File: config.mk
export PLATFORM = ihp-sg13g2
export DESIGN_NAME = sorter_seq
export DESIGN_NICKNAME = d
export VERILOG_FILES = /design/src/rtl/sorter_seq.sv
export SDC_FILE = /design/constraint.sdc
export NUM_CORES = 1
export LEC_CHECK = 0
export BUFFER_PORTS_ARGS = -buffer_cell sg13g2_buf_4
export CAP_MARGIN = 10
export CORE_MARGIN = 25
export CORE_UTILIZATION = 60
export CTS_CLUSTER_SIZE = 8
export DETAILED_ROUTE_END_ITERATION = 10
export MAX_ROUTING_LAYER = Metal4
export PLACE_DENSITY = 0.87
export SYNTH_ARGS = -nofsm -noshare
export SYNTH_HDL_FRONTEND = slang
export SYNTH_SLANG_ARGS = --single-unit
File: constraint.sdc
create_clock -name clk -period 1.7 [get_ports clk]
set_input_delay 0.17 -clock clk [delete_from_list [all_inputs] [get_ports clk]]
set_output_delay 0.17 -clock clk [all_outputs]
set_load 0.02 [all_outputs]
File: src/rtl/sorter_seq.sv
// sorter_seq: sequential unsigned sorter for N elements of W bits.
// One rank of compare-exchange cells is reused over N odd-even transposition
// phases. Latency is fixed at N cycles from accept to out_valid.
//
// Ports:
//   clk, nrst         clock, asynchronous active-low reset
//   in_valid/in_ready input handshake; in_data packs element k at [k*W +: W]
//   out_valid/out_ready output handshake; out_data sorted, element 0 first
//   desc              (SORTER_DESC_EN only) descending order, sampled at accept
//
// Optional feature macro: SORTER_DESC_EN adds the desc port.
module sorter_seq #(
  parameter int unsigned N = 4,
  parameter int unsigned W = 4
) (
  input  logic           clk,
  input  logic           nrst,
  input  logic           in_valid,
  output logic           in_ready,
  input  logic [N*W-1:0] in_data,
  output logic           out_valid,
  input  logic           out_ready,
`ifdef SORTER_DESC_EN
  input  logic           desc,
`endif
  output logic [N*W-1:0] out_data
);

  localparam int unsigned PW = $clog2(N + 1);

  typedef enum logic [1:0] {
    IDLE,
    SORT,
    DONE
  } state_t;

  state_t         state_q, state_d;
  logic [N*W-1:0] work_q, work_d;
  logic [PW-1:0]  phase_q, phase_d;
  logic           desc_q, desc_d;
  logic [N*W-1:0] stage_c;

  // One compare-exchange rank; pairs start at indices whose parity matches the phase
  always_comb begin
    logic [W-1:0] lo;
    logic [W-1:0] hi;
    logic         swap;
    stage_c = work_q;
    lo      = '0;
    hi      = '0;
    swap    = 1'b0;
    for (int unsigned i = 0; i + 1 < N; i++) begin
      if (1'(i) == phase_q[0]) begin
        lo   = work_q[i*W +: W];
        hi   = work_q[(i+1)*W +: W];
        swap = desc_q ? (lo < hi) : (lo > hi);
        if (swap) begin
          stage_c[i*W +: W]     = hi;
          stage_c[(i+1)*W +: W] = lo;
        end
      end
    end
  end

  // Next-state, working register and handshake logic
  always_comb begin
    state_d  = state_q;
    work_d   = work_q;
    phase_d  = phase_q;
    desc_d   = desc_q;
    in_ready = 1'b0;
    unique case (state_q)
      IDLE: in_ready = 1'b1;
      SORT: begin
        work_d  = stage_c;
        phase_d = phase_q + PW'(1);
        if (phase_q == PW'(N - 1)) state_d = DONE;
      end
      DONE: begin
        if (out_ready) begin
          state_d  = IDLE;
          in_ready = 1'b1;
        end
      end
      default: state_d = IDLE;
    endcase
    // Accept may coincide with the output handshake in DONE
    if (in_valid && in_ready) begin
      work_d  = in_data;
      phase_d = '0;
      state_d = SORT;
`ifdef SORTER_DESC_EN
      desc_d  = desc;
`else
      desc_d  = 1'b0;
`endif
    end
  end

  // State and datapath registers
  always_ff @(posedge clk or negedge nrst) begin
    if (!nrst) begin
      state_q <= IDLE;
      work_q  <= '0;
      phase_q <= '0;
      desc_q  <= 1'b0;
    end else begin
      state_q <= state_d;
      work_q  <= work_d;
      phase_q <= phase_d;
      desc_q  <= desc_d;
    end
  end

  assign out_valid = (state_q == DONE);
  assign out_data  = work_q;

endmodule

File: ihp-sg13g2_excerpts/config.mk
# From ihp-sg13g2/config.mk (excerpt)
# A value set with ?= is a default, which the design's own settings replace.
export DONT_USE_CELLS += \
sg13g2_lgcp_1 \
sg13g2_sighold \
sg13g2_slgcp_1 \
sg13g2_dfrbp_2
export CORE_MARGIN ?= 17.5
export PLACE_DENSITY ?= 0.65
export MIN_ROUTING_LAYER    ?= Metal2
export MAX_ROUTING_LAYER    ?= Metal5
File: ihp-sg13g2_excerpts/tech.lef
# From ihp-sg13g2/lef/sg13g2_tech.lef (excerpt)
LAYER Metal1
  TYPE ROUTING ;
  DIRECTION HORIZONTAL ;
  PITCH 0.42 ;
  WIDTH 0.16 ;
END Metal1
LAYER Metal2
  TYPE ROUTING ;
  DIRECTION VERTICAL ;
  PITCH 0.48 ;
  WIDTH 0.20 ;
END Metal2
LAYER Metal3
  TYPE ROUTING ;
  DIRECTION HORIZONTAL ;
  PITCH 0.42 ;
  WIDTH 0.20 ;
END Metal3
LAYER Metal4
  TYPE ROUTING ;
  DIRECTION VERTICAL ;
  PITCH 0.48 ;
  WIDTH 0.20 ;
END Metal4
LAYER Metal5
  TYPE ROUTING ;
  DIRECTION HORIZONTAL ;
  PITCH 0.42 ;
  WIDTH 0.20 ;
END Metal5
# From ihp-sg13g2/lef/sg13g2_stdcell.lef (excerpt)
SITE CoreSite
  CLASS CORE ;
  SIZE 0.48 BY 3.78 ;
END CoreSite
File: ihp-sg13g2_excerpts/setRC.tcl
# From ihp-sg13g2/setRC.tcl (excerpt)
# kohm/um and pF/um, for estimates until the routed wires are extracted.
set_layer_rc -layer Metal2 -resistance 2.53519E-03 -capacitance 1.69121E-04
set_layer_rc -layer Metal3 -resistance 1.54329E-03 -capacitance 1.82832E-04
set_layer_rc -layer Metal4 -resistance 6.31424E-04 -capacitance 1.66454E-04
set_layer_rc -layer Metal5 -resistance 6.84051E-04 -capacitance 8.57431E-05
set_wire_rc -signal -resistance 2.07259E-03 -capacitance 1.73072E-04
set_wire_rc -clock -resistance 2.48603E-03 -capacitance 1.44812E-04
File: ihp-sg13g2_excerpts/cells.lib
/* An excerpt, not the whole library; the values are those that the flow read. Cells: for some kinds
   of gate, the type with the most total area after synthesis of the first run. It also covers part
   of the worst setup path after synthesis of the first run. Delay tables are given for some arcs of
   that path. The other tables are samples, cut to their first index points. Other cells, attributes
   and tables are omitted. */
/* ihp-sg13g2/lib/sg13g2_stdcell_typ_1p20V_25C.lib */
library (sg13g2_stdcell_typ_1p20V_25C) {
  delay_model : table_lookup;
  capacitive_load_unit (1,pf);
  leakage_power_unit : "1pW";
  time_unit : "1ns";
  voltage_unit : "1V";
  nom_temperature : 25;
  nom_voltage : 1.2;
  operating_conditions (sg13g2_stdcell_typ_1p20V_25C) {
    process : 1;
    temperature : 25;
    voltage : 1.2;
  }
  lu_table_template (TIMING_DELAY_7x7ds1) {
    variable_1 : input_net_transition;
    variable_2 : total_output_net_capacitance;
  }
  power_lut_template (passive_POWER_7x1ds1) {
    variable_1 : input_transition_time;
  }
  cell (sg13g2_dfrbpq_1) {
    area : 48.9888;
    cell_leakage_power : 510.516;
    pin (Q) {
      direction : "output";
      function : "IQ";
    }
    pin (CLK) {
      direction : "input";
      capacitance : 0.00276968;
      internal_power () {
        rise_power (passive_POWER_7x1ds1) {
          index_1 ("0.0186, 0.0966, 0.174");
          values ( \
            "0.0110468, 0.0106605, 0.0106869" \
          );
        }
      }
    }
    pin (D) {
      direction : "input";
      capacitance : 0.00141962;
    }
    pin (RESET_B) {
      direction : "input";
      capacitance : 0.00508666;
    }
    ff (IQ,IQN) {
      clear : "RESET_B'";
      clocked_on : "CLK";
      next_state : "D";
    }
  }
  cell (sg13g2_inv_1) {
    area : 5.4432;
    pin (Y) {
      direction : "output";
      function : "!(A)";
      timing () {
        related_pin : "A";
        timing_sense : negative_unate;
        timing_type : combinational;
        cell_rise (TIMING_DELAY_7x7ds1) {
          index_1 ("0.0186, 0.0966, 0.174, 0.3294, 0.6408, 1.263, 2.5074");
          index_2 ("0.001, 0.0234, 0.039, 0.0648, 0.108, 0.18, 0.3");
          values ( \
            "0.0205647, 0.0848969, 0.128137, 0.199515, 0.318905, 0.518173, 0.849492", \
            "0.0398334, 0.127379, 0.172342, 0.243951, 0.363448, 0.563548, 0.894211", \
            "0.0494593, 0.16103, 0.211237, 0.285953, 0.405855, 0.604919, 0.93662", \
            "0.06145, 0.213087, 0.276414, 0.363301, 0.491278, 0.693125, 1.02497", \
            "0.0755205, 0.288689, 0.374069, 0.487653, 0.64212, 0.86334, 1.20383", \
            "0.0904964, 0.386189, 0.508826, 0.663145, 0.869187, 1.1435, 1.52963", \
            "0.103076, 0.507299, 0.680755, 0.904929, 1.19043, 1.56201, 2.05537" \
          );
        }
      }
    }
    pin (A) {
      direction : "input";
      capacitance : 0.00286745;
    }
  }
  cell (sg13g2_nand2_1) {
    area : 7.2576;
    cell_leakage_power : 81.2456;
    pin (Y) {
      direction : "output";
      function : "!(A*B)";
    }
    pin (A) {
      direction : "input";
      capacitance : 0.00288593;
    }
    pin (B) {
      direction : "input";
      capacitance : 0.00297812;
    }
  }
  cell (sg13g2_nand4_1) {
    area : 10.8864;
    pin (Y) {
      direction : "output";
      function : "!(A*B*C*D)";
      timing () {
        related_pin : "D";
        timing_sense : negative_unate;
        timing_type : combinational;
        cell_fall (TIMING_DELAY_7x7ds1) {
          index_1 ("0.0186, 0.0966, 0.174, 0.3294, 0.6408, 1.263, 2.5074");
          index_2 ("0.001, 0.0234, 0.039, 0.0648, 0.108, 0.18, 0.3");
          values ( \
            "0.0829563, 0.26089, 0.383439, 0.585524, 0.924268, 1.4886, 2.429", \
            "0.108794, 0.289985, 0.412895, 0.615797, 0.954387, 1.51909, 2.45905", \
            "0.1265, 0.313436, 0.436884, 0.639755, 0.978807, 1.54337, 2.48389", \
            "0.15249, 0.354015, 0.480567, 0.684932, 1.02435, 1.58912, 2.53059", \
            "0.187634, 0.422377, 0.557601, 0.77073, 1.11463, 1.68012, 2.62139", \
            "0.228723, 0.531543, 0.685669, 0.918641, 1.28188, 1.86062, 2.80524", \
            "0.284925, 0.693449, 0.885356, 1.15815, 1.56272, 2.18255, 3.1595" \
          );
        }
      }
    }
    pin (A) {
      direction : "input";
      capacitance : 0.00287103;
    }
    pin (B) {
      direction : "input";
      capacitance : 0.00301034;
    }
    pin (C) {
      direction : "input";
      capacitance : 0.00302907;
    }
    pin (D) {
      direction : "input";
      capacitance : 0.00299934;
    }
  }
  cell (sg13g2_nor2_1) {
    area : 7.2576;
    cell_leakage_power : 82.9235;
    pin (Y) {
      direction : "output";
      function : "!(A+B)";
    }
    pin (A) {
      direction : "input";
      capacitance : 0.00304068;
    }
    pin (B) {
      direction : "input";
      capacitance : 0.00291906;
    }
  }
  cell (sg13g2_o21ai_1) {
    area : 9.072;
    cell_leakage_power : 126.64;
    pin (Y) {
      direction : "output";
      function : "!((A1+A2)*B1)";
      timing () {
        related_pin : "A1";
        timing_sense : negative_unate;
        timing_type : combinational;
        cell_rise (TIMING_DELAY_7x7ds1) {
          index_1 ("0.0186, 0.0966, 0.174, 0.3294, 0.6408, 1.263, 2.5074");
          index_2 ("0.001, 0.0234, 0.039, 0.0648, 0.108, 0.18, 0.3");
          values ( \
            "0.0668415, 0.223627, 0.330984, 0.508018, 0.804765, 1.29807, 2.12143", \
            "0.0953483, 0.256032, 0.363672, 0.540956, 0.837477, 1.33134, 2.15476", \
            "0.113884, 0.283765, 0.391799, 0.569293, 0.86581, 1.36012, 2.18272", \
            "0.14018, 0.334521, 0.447091, 0.626565, 0.923634, 1.41808, 2.24234", \
            "0.177062, 0.419033, 0.545726, 0.737104, 1.04045, 1.5361, 2.35958", \
            "0.230108, 0.545586, 0.69841, 0.92049, 1.25197, 1.76604, 2.59242", \
            "0.311662, 0.729801, 0.929623, 1.20332, 1.59581, 2.17108, 3.04503" \
          );
        }
      }
    }
    pin (A1) {
      direction : "input";
      capacitance : 0.00337155;
    }
    pin (A2) {
      direction : "input";
      capacitance : 0.0033406;
    }
    pin (B1) {
      direction : "input";
      capacitance : 0.00320963;
    }
  }
}
* Cells and area after synthesis of the first run, for the excerpt's cell types
** Instances and area
- dfrbpq_1 :: number 21, total area 1028.8 sq um
- o21ai_1 :: number 20, total area 181.4 sq um
- nor2_1 :: number 23, total area 166.9 sq um
- nand2_1 :: number 21, total area 152.4 sq um
- inv_1 :: number 16, total area 87.1 sq um
- nand4_1 :: number 7, total area 76.2 sq um
- types not in the excerpt (23) :: number 108, total area 1213.3 sq um
- total :: number 216, total area 2906.2 sq um

* Worst setup path after synthesis of the first run, arc by arc
OpenSTA, ideal clock, no wires.
** Launch
- Kind :: reg-to-reg
- Launch clock arrival :: 0.0000 ns
** Arc by arc
- dfrbpq_1 :: pins CLK to Q, edges rise to fall, input slew 0.0000 ns, output load 0.0429 pF, cell delay 0.2433 ns, arrival at the output 0.2433 ns
- inv_1 :: pins A to Y, edges fall to rise, input slew 0.1366 ns, output load 0.0182 pF, cell delay 0.1214 ns, arrival at the output 0.3647 ns
- a21oi_2 :: pins A1 to Y, edges rise to fall, input slew 0.0999 ns, output load 0.0066 pF, cell delay 0.0781 ns, arrival at the output 0.4428 ns
- o21ai_1 :: pins A1 to Y, edges fall to rise, input slew 0.0541 ns, output load 0.0144 pF, cell delay 0.1748 ns, arrival at the output 0.6175 ns
- mux2_1 :: pins S to X, edges rise to fall, input slew 0.1772 ns, output load 0.0033 pF, cell delay 0.2006 ns, arrival at the output 0.8181 ns
- o21ai_1 :: pins A1 to Y, edges fall to rise, input slew 0.0385 ns, output load 0.0031 pF, cell delay 0.0890 ns, arrival at the output 0.9072 ns
- nand4_1 :: pins D to Y, edges rise to fall, input slew 0.0705 ns, output load 0.0014 pF, cell delay 0.1036 ns, arrival at the output 1.0108 ns
** End of the path
- Data arrival time :: 1.0108 ns
- Data required time :: 1.5679 ns
- Path slack :: 0.5571 ns

==> reports/qor.txt, run 1 <==
status -> finished clean
clock buffer count from CTS -> 5
WHS Endpoint -> state_q[0]
clk slew on worst S/H paths -> 0.07 ns
cell taking the most area after synthesis -> dfrbpq_1
Max Cap Viol -> 0
Pins Over Slew Limit -> 0
first-pass GRT wire length -> 10,800 µm
final hold vios -> 0
Critical Setup Path Class -> reg -> reg
WP data arrival -> 1.44 ns
Worst Hold Class -> in -> reg
final setup violation count -> 0
Metal2 Routed Length -> 3490 µm
CP max stage delay -> 0.26 ns
Port-buffer cells -> 37
Core ar. -> 0.00470 mm²
final setup TNS -> 0 ns
Mapped Area -> 0.00291 mm²
R2R setup slack -> 0.34 ns
CTS max path bufs -> 2
ys flop type -> dfrbpq_1
HPWL after DPL -> 5250 µm
YS warnings -> 1
Final period util -> 0.800
CP max-delay cell -> dfrbpq_1
Max FO, Critical Path -> 8
Hold Path Depth -> 3
element type at the critical path end -> flip-flop
GR Util All Layers -> 0.0930
top-area cell type share of the netlist area -> 0.354
min-delay src -> out_ready
Metal3 Wirelength -> 2750 µm
top post-synthesis cells by area -> dfrbpq_1 35%, o21ai_1 6.2%, nor2_1 5.7%
Post-CTS Setup Repair Bufs -> 0
largest net degree at the start of global routing -> 9
cell count after synthesis -> 216
num rows -> 18
Avg Cell Area, Syn -> 13.5 µm²
well tap count -> 0
Ant. Diodes -> 0
area grow syn2layout -> 20.4%
Gates resized, CTS repair -> 0
Die Area -> 0.0143 mm²
drt first pass iters -> 4
post-synthesis register bit count -> 21
clock skew -> 0.00838 ns
RSZ-0062 raised after global routing -> no
crit-path cells -> nand2b_1 -> and2_1 -> buf_2 -> nor2_1 -> a21oi_1 -> a21o_1 -> a22oi_1
cts hold-fix bufs -> 0
Die H -> 120 µm
NumNets Final -> 286
crit path from -> state_q[1]
DR iter-0 viols -> 164
Finished Core Util -> 0.744
global route overflow -> 0
sequential element share of the synthesized area -> 0.354
post-synth net total -> 236
layout cell share with drive strength beyond 1 -> 0.187
CP Launch Type -> flip-flop
maximum VDD drop -> 12.5 mV
measured slew at the worst slew-check pin -> 0.259 ns
r2r startpoint -> state_q[1]
PwrDens -> 922 mW/mm²
Post-DRT Antenna Nets -> 0
Netlist cell types -> 29
H-tree depth -> 2
remaining routing DRC violations -> 0
reg2reg path depth -> 7
routed len/inst -> 24.7 µm
I/O pins -> 38
Metal4 WL -> 346 µm
die width -> 120 µm
Worst R2R End -> out_data[10]
final wirelength -> 6580 µm
Leakage Power -> 93.5 nW
CTS root buffer -> buf_2
Final Wtd Congestion -> 0.626
CP required -> 1.78 ns
max-fanout violation count -> 0
Filler Cell Count -> 243
Commonest cells post-synth -> 23 x nor2_1, 21 x dfrbpq_1, 21 x nand2_1
post-layout min period -> 1.36 ns
count leader, synth -> nor2_1
routed via count -> 1,708
Starting Density -> 0.618
number of global-route vias before repair -> 1,695
slew margin rel. -> 0.897
initial antenna violation count -> 0
CTS tree -> built
CTS sink cnt -> 21
maximum clock rate -> 0.735 GHz
vias per cell -> 6.40
worst skew pair latency -> 0.21 ns
==> worst max-delay path: cells and delay by family (launching register included) <==
| kind | cells | cell delay, ns |
|---|---|---|
| AOI/OAI and AO/OA | 3 | 0.34 |
| and+or+nand+nor | 3 | 0.50 |
| DFF | 1 | 0.26 |
| buffers and inverters | 1 | 0.14 |
==> stage by stage <==
stage	total power (W)	hold slack, ns	cell area, µm²	cells	setup WS, ns
final	0.00323	0.121	3500	267	0.340
after global routing	0.00348	0.114	3500	267	0.195
after CTS	0.00322	0.122	3500	267	0.355
after detailed placement	0.00304	0.304	3440	259	0.382
after global placement	0.00300	0.293	3440	259	0.378
after floorplan	0.00248	0.266	2910	216	0.557
==> worst max path at each step <==
stage	to
2_1_floorplan	out_data[9]
3_3_place_gp	out_data[10]
3_5_place_dp	out_data[10]
4_1_cts	out_data[10]
5_1_grt	out_data[10]
6_report	out_data[10]
==> cell usage in the layout (no fill, tap or decap), drive strengths merged, types with 3 or more instances in the layout <==
cell,n
nor2b,7
nand3b,8
and2,3
nand2,21
o21ai,20
inv,19
dfrbpq,21
nand4,7
nor2,25
a21oi,17
nand3,7
buf,58
xnor2,4
a221oi,6
a21o,5
nand2b,15
nor3,4
mux2,4
a22oi,13
==> power breakdown <==
part | internal (W) | total, W | switching (W)
registers | 0.00103 | 0.00122 | 0.000198
logic | 0.000823 | 0.00183 | 0.00100
clock network | 0.0000642 | 0.000179 | 0.000115
==> state kept, by name, summed over array words and instances, names as in the netlist <==
register and cells:
phase_q 3, state_q 2, out_data 16
==> cell type report <==
cell class / instances / area (µm²) / area share
clock inverters: 3 / 16.3 / 0.00467
inverters: 16 / 87.1 / 0.0249
clock buffers: 5 / 45.4 / 0.0130
flip-flops and latches: 21 / 1030 / 0.294
repair buffers: 53 / 657 / 0.188
multi-input cells: 169 / 1670 / 0.476
==> layer usage <==
metal	up-vias	share of wire	GRT usage
Metal5	-	0	-
Metal4	0	0.053	0.00367
Metal3	66	0.42	0.0965
Metal2	767	0.53	0.178
Metal1	875	-	-
==> kinds of logic after synthesis <==
family          synth area share
compound gates             0.220
xor+xnor                  0.0250
buf+inv                   0.0730
flops                      0.354
mux                       0.0250
simple gates               0.303
No activity file was read; power rests on OpenSTA's default activity.
==> run 2, diff against run 1 <==
Settings changed: ABC_AREA set to 1, CORE_UTILIZATION 60 to 50, PLACE_DENSITY 0.87 to 0.77.
Clock period 1.7 ns to 1.1 ns, I/O delays scaled along.
==> run 2 against run 1 <==
Effect of this change:
- the flow now finishes with violations (negative setup slack)
- non-clock buffer count rose by 39
- setup slack worse by 0.34 ns
- cell count rose by 27%
- worst hold slack lost 0.018 ns
- clock skew down 0.0035 ns
- critical endpoint is now out_data[4]
==> reports/qor.txt, run 2 <==
CTS sink cnt -> 21 (unchanged)
commonest non-fill, non-tap cell in the layout -> nand2_1
die width -> 126 µm (+4.9%)
footprint of the multi-input gates -> 0.00164 mm² (-1.5%)
commonest non-fill, non-tap cells in the layout -> 53 x nand2_1, 48 x buf_1, 44 x buf_4, 32 x nor2_1, 30 x inv_1
status -> complete, but fails checks
routed len/inst -> 21.0 µm (-15%)
element type at the critical path end -> flip-flop
final setup TNS -> -0.00639 ns (-0.00639 ns)
area grow syn2layout -> 39.0%
max-fanout violation count -> 0 (unchanged)
Mapped Area -> 0.00285 mm² (-1.9%)
Starting Density -> 0.530 (-0.0880)
final wirelength -> 7140 µm (+8.5%)
CP max-delay cell -> dfrbpq_2
WP data arrival -> 1.18 ns (-0.26 ns)
final design area excluding fillers -> 0.00396 mm² (+13%)
Pins Over Slew Limit -> 0 (unchanged)
worst skew pair latency -> 0.20 ns (about the same)
dpl cell area -> 0.00361 mm² (+5.1%)
YS warnings -> 1 (unchanged)
Ant. Diodes -> 0 (unchanged)
post-layout min period -> 1.10 ns (-0.256 ns)
cell taking the most area after synthesis -> dfrbpq_1
final hold vios -> 0 (unchanged)
Filler Cell Count -> 288 (+19%)
Avg Cell Area, Syn -> 11.7 µm² (-13%)
Metal2 Routed Length -> 3560 µm (+2.1%)
Die Area -> 0.0158 mm² (+10%)
clock buffer count from CTS -> 5 (unchanged)
Max FO, Critical Path -> 7 (-1)
Fin Hold WS -> 0.103 ns (-0.0182 ns)
num rows -> 19 (+1)
post-synth net total -> 263 (+11%)
Post-DRT Antenna Nets -> 0 (unchanged)
CP Launch Type -> flip-flop
crit path from -> out_data[7]
largest net degree at the start of global routing -> 9 (unchanged)
RSZ-0062 raised after global routing -> yes
maximum clock rate -> 0.906 GHz (+23%)
setup slack after layout -> -0.00429 ns (-0.344 ns)
Port-buffer cells -> 37 (unchanged)
slew margin rel. -> 0.905 (+0.00874)
CP max stage delay -> 0.23 ns (-0.03 ns)
drt first pass iters -> 4 (unchanged)
Metal3 Wirelength -> 3220 µm (+17%)
HPWL after DPL -> 5590 µm (+6.4%)
top-area cell type share of the netlist area -> 0.361 (+0.00693)
layout cell share with drive strength beyond 1 -> 0.285 (+0.0980)
initial antenna violation count -> 0 (unchanged)
Final Wtd Congestion -> 0.620 (-0.94%)
vias per cell -> 5.46 (-15%)
top post-synthesis cells by area -> dfrbpq_1 36%, nand2_1 16%, nor2_1 9.2%
Core ar. -> 0.00538 mm² (+14%)
H-tree depth -> 2 (unchanged)
Finished Core Util -> 0.737 (-0.00771)
CTS tree -> built
Netlist cell types -> 22 (-24%)
failing checks -> negative setup slack
number of global-route vias before repair -> 1,755 (+3.5%)
final setup violation count -> 2 (+2)
sequential element share of the synthesized area -> 0.361 (+0.00693)
Final period util -> 1.00 (+0.204)
Die H -> 126 µm (+4.9%)
GR Util All Layers -> 0.0826 (-0.0104)
FF+latch area -> 0.00105 mm² (+2.3%)
CP required -> 1.17 ns (-0.61 ns)
Worst Hold Class -> in -> async
post-synthesis register bit count -> 21 (unchanged)
remaining routing DRC violations -> 0 (unchanged)
count leader, synth -> nand2_1
Commonest cells post-synth -> 64 x nand2_1, 36 x nor2_1, 28 x inv_1
I/O pins -> 38 (unchanged)
Max Cap Viol -> 0 (unchanged)
routed via count -> 1,857 (+8.7%)
cell count after synthesis -> 243 (+13%)
first-pass GRT wire length -> 10,400 µm (-2.9%)
crit-path cells -> buf_1 -> inv_2 -> nor2_1 -> a21oi_1 -> nand2_2 -> buf_1 -> nand2_1 -> nor2b_1 -> nor2_1 -> a21oi_1
clk slew on worst S/H paths -> 0.05 ns (-0.02 ns)
clock skew -> 0.00488 ns (-0.00350 ns)
NumNets Final -> 359 (+26%)
well tap count -> 0 (unchanged)
measured slew at the worst slew-check pin -> 0.237 ns (-0.0219 ns)
Critical Setup Path Class -> reg -> reg
Metal4 WL -> 368 µm (+6.4%)
max reg flops -> 16 (unchanged)
CTS root buffer -> buf_4
CTS max path bufs -> 2 (unchanged)
ys flop type -> dfrbpq_1
DR iter-0 viols -> 133 (-19%)
r2r startpoint -> out_data[7]
global route overflow -> 0 (unchanged)
[run 2: worst max-delay path, delay by kind of cell (launching register included)]
family / cells / cell delay (ns)
simple gates: 5 / 0.35
buf+inv: 3 / 0.24
flops: 1 / 0.23
compound gates: 2 / 0.17
[run 2: kinds of logic (layout without fill, tap and decap cells)]
kind of cell    after synthesis  count (layout)  synth area share
simple gates                139             139             0.384
buf+inv                      37             134            0.0847
xor+xnor                      7               7            0.0356
flops                        21              21             0.361
compound gates               39              39             0.134
[run 2: layout make-up]
class | instances | share of cell area
flip-flops and latches | 21 | 0.266
clock inverters | 3 | 0.00412
clock buffers | 5 | 0.0183
multi-input cells | 185 | 0.414
inverters | 34 | 0.0518
repair buffers | 92 | 0.246
[run 2: through the flow]
stage,worst slack [ns],instances
floorplan,0.0181,243
detailed placement,-0.0521,311
CTS,0.00711,319
global placement,0.0197,311
finish,-0.00429,340
global route,-0.0791,340
[run 2: worst paths after layout]
path	cells past startpoint	to	slack, ns
setup / recovery	10	out_data[4]	-0.004
hold / removal	1	out_data[13]	0.10
setup reg to reg	10	out_data[4]	-0.004
hold reg to reg	2	out_data[14]	0.32
max in group asynchronous	2	out_data[3]	0.69
min in group clk	3	out_data[11]	0.12
[run 2: metal layers]
metal	vias to the layer above	track usage	share of wire
Metal3	65	0.0948	0.45
Metal1	980	-	-
Metal5	-	-	0
Metal4	0	0	0.052
Metal2	812	0.149	0.50
[run 2: repair_timing]
item	4_1_cts	5_1_grt
pin swaps	0	16
hold endpoints to repair	0	0
setup buffers	0	21
hold buffers	0	0
endpoints found under the setup margin	11	15
gates resized for setup	9	24
Power of run 2 is left out: the tool's default activity adds up to more than one toggle a clock period on the data nets, which glitch-free logic cannot reach.
==> run 3, diff against run 2 <==
Settings changed: ABC_AREA 1 to 0.
==> run 3 against run 2 <==
Effect of this change:
- the flow still finishes with violations (negative setup slack)
- sequential cell count stayed put
- via count up 2.6%
- cell count fell by 8.2%
- worst hold slack got worse by 0.018 ns
- clock skew decreased by 0.00076 ns
- cell area decreased by 0.69%
- setup slack lost 0.031 ns
- core utilization fell by 0.97 points
- first-iteration DRC count up 32%
- non-clock buffer count up 6
- critical path depth down 3
- clock-buffer cell count did not move
- critical path type unchanged
==> reports/qor.txt, run 3 (synthesized netlist as in run 1, its figures left out) <==
CP Launch Type -> flip-flop
WP data arrival -> 1.20 ns (+0.02 ns)
Fin Hold WS -> 0.0853 ns (-0.0179 ns)
GR Util All Layers -> 0.0849 (+0.00237)
Max FO, Critical Path -> 6 (-1)
Final Non-Filler Cells -> 312 (-8.2%)
post-layout min period -> 1.14 ns (+0.0312 ns)
Die H -> 126 µm (+0.59%)
first-pass GRT wire length -> 11,100 µm (+6.3%)
failing checks -> negative setup slack
dpl cell area -> 0.00372 mm² (+2.9%)
cts hold-fix bufs -> 0 (unchanged)
final wirelength -> 7180 µm (+0.49%)
die width -> 126 µm (+0.59%)
Filler Cell Count -> 275 (-4.5%)
CTS sink cnt -> 21 (unchanged)
CP required -> 1.17 ns (about the same)
slew margin rel. -> 0.905 (about the same)
RSZ-0062 raised after global routing -> yes
Starting Density -> 0.537 (+0.00702)
measured slew at the worst slew-check pin -> 0.239 ns (+0.00199 ns)
num rows -> 19 (unchanged)
HPWL after DPL -> 5770 µm (+3.2%)
maximum VDD drop -> 14.2 mV
I/O pins -> 38 (unchanged)
drt first pass iters -> 4 (unchanged)
Pins Over Slew Limit -> 0 (unchanged)
Max Cap Viol -> 0 (unchanged)
Critical Setup Path Class -> reg -> reg
Leakage Power -> 117 nW
DR iter-0 viols -> 175 (+32%)
CTS max path bufs -> 2 (unchanged)
number of global-route vias before repair -> 1,834 (+4.5%)
dpl cells -> 295 (-5.1%)
final design area excluding fillers -> 0.00393 mm² (-0.69%)
commonest non-fill, non-tap cells in the layout -> 49 x buf_1, 42 x buf_4, 21 x nand2_1, 20 x nor2_1, 20 x o21ai_1
Final period util -> 1.03 (+0.0283)
global route overflow -> 0 (unchanged)
well tap count -> 0 (unchanged)
maximum clock rate -> 0.881 GHz (-2.7%)
crit path from -> out_data[12]
area grow syn2layout -> 35.3%
vias per cell -> 6.11 (+12%)
max-fanout violation count -> 0 (unchanged)
element type at the critical path end -> flip-flop
Final Wtd Congestion -> 0.620 (about the same)
worst skew pair latency -> 0.19 ns (about the same)
layout cell share with drive strength beyond 1 -> 0.253 (-0.0321)
status -> complete, but fails checks
routed via count -> 1,905 (+2.6%)
clock buffer count from CTS -> 5 (unchanged)
largest net degree at the start of global routing -> 9 (unchanged)
CTS tree -> built
footprint of the multi-input gates -> 0.00169 mm² (+3.2%)
FF+latch area -> 0.00105 mm² (-0.69%)
PwrDens -> 1420 mW/mm²
clock skew -> 0.00412 ns (-0.000764 ns)
Port-buffer cells -> 37 (unchanged)
Worst Hold Class -> in -> reg
CTS root buffer -> buf_4
clk slew on worst S/H paths -> 0.05 ns (about the same)
Die Area -> 0.0159 mm² (+1.2%)
min-delay src -> in_data[12]
routed len/inst -> 23.0 µm (+9.5%)
setup slack after layout -> -0.0355 ns (-0.0312 ns)
initial antenna violation count -> 0 (unchanged)
NumNets Final -> 331 (-7.8%)
max reg flops -> 16 (unchanged)
remaining routing DRC violations -> 0 (unchanged)
Core ar. -> 0.00541 mm² (+0.64%)
H-tree depth -> 2 (unchanged)
r2r startpoint -> out_data[12]
final setup violation count -> 4 (+2)
final hold vios -> 0 (unchanged)
commonest non-fill, non-tap cell in the layout -> buf_1
Post-DRT Antenna Nets -> 0 (unchanged)
Ant. Diodes -> 0 (unchanged)
## run 3: cell types whose count changed in the layout (fill, tap and decap cells not counted), moves of 5 or more
cell / previous run / this run
a221oi_1: 1 / 6
a22oi_1: 2 / 13
buf_2: 4 / 11
inv_1: 30 / 17
nand2_1: 53 / 21
nand2_2: 18 / 0
nand2b_1: 1 / 13
nand3_1: 19 / 7
nand3b_1: 0 / 8
nand4_1: 0 / 7
nor2_1: 32 / 20
## run 3: worst paths after layout
check | endpoint | cells past startpoint | slack, ns
worst max-delay path | out_data[14] | 7 | -0.04
worst min-delay path | out_data[12] | 3 | 0.09
worst max register to register | out_data[14] | 7 | -0.04
worst min register to register | state_q[1] | 1 | 0.32
max in group asynchronous | out_data[0] | 2 | 0.68
min in group asynchronous | out_data[12] | 1 | 0.11
## run 3: worst max-delay path, stage by stage, from the launching register on
cell and delay, ns:
dfrbpq_2 0.20, nand3b_1 0.10, nand3_1 0.11, o21ai_1 0.22, a21oi_1 0.11, buf_2 0.12, nand2b_1 0.09, a22oi_1 0.07
## run 3: layout make-up
| class | instances | share of cell area |
|---|---|---|
| sequential | 21 | 0.266 |
| inverter | 16 | 0.0231 |
| multi-input combinational | 169 | 0.430 |
| timing repair buffer | 98 | 0.258 |
| clock inverter | 3 | 0.00415 |
| clock buffer | 5 | 0.0185 |
## run 3: power breakdown
group	switching (W)	internal, W
Sequential	0.000256	0.00162
Clock	0.000186	0.000176
Combinational	0.00175	0.00161
## run 3: repair_timing
action                                 CTS  global route
setup buffers                            2             7
gates cloned                             0             0
pin swaps                                3             8
endpoints found under the hold margin    0             0
gates resized for setup                  4            17
setup endpoints to repair                8            16
## run 3: routing by layer
| metal | wire length [µm] | share of wire | track usage |
|---|---|---|---|
| Metal2 | 3610 | 0.50 | 0.153 |
| Metal3 | 3120 | 0.43 | 0.0979 |
| Metal4 | 452 | 0.063 | 0 |
| Metal5 | 0 | 0 | - |
## run 3: stage by stage
stage / setup WS (ns) / TNS (ns) / utilization / power (W)
3_5_place_dp: -0.0360 / -0.116 / 0.687 / 0.00499
5_1_grt: -0.101 / -0.630 / 0.727 / 0.00600
3_3_place_gp: -0.0176 / -0.0200 / 0.687 / 0.00496
2_1_floorplan: -0.0179 / -0.0179 / - / 0.00385
4_1_cts: 0.0000406 / 0 / 0.707 / 0.00541
6_report: -0.0355 / -0.107 / 0.727 / 0.00560
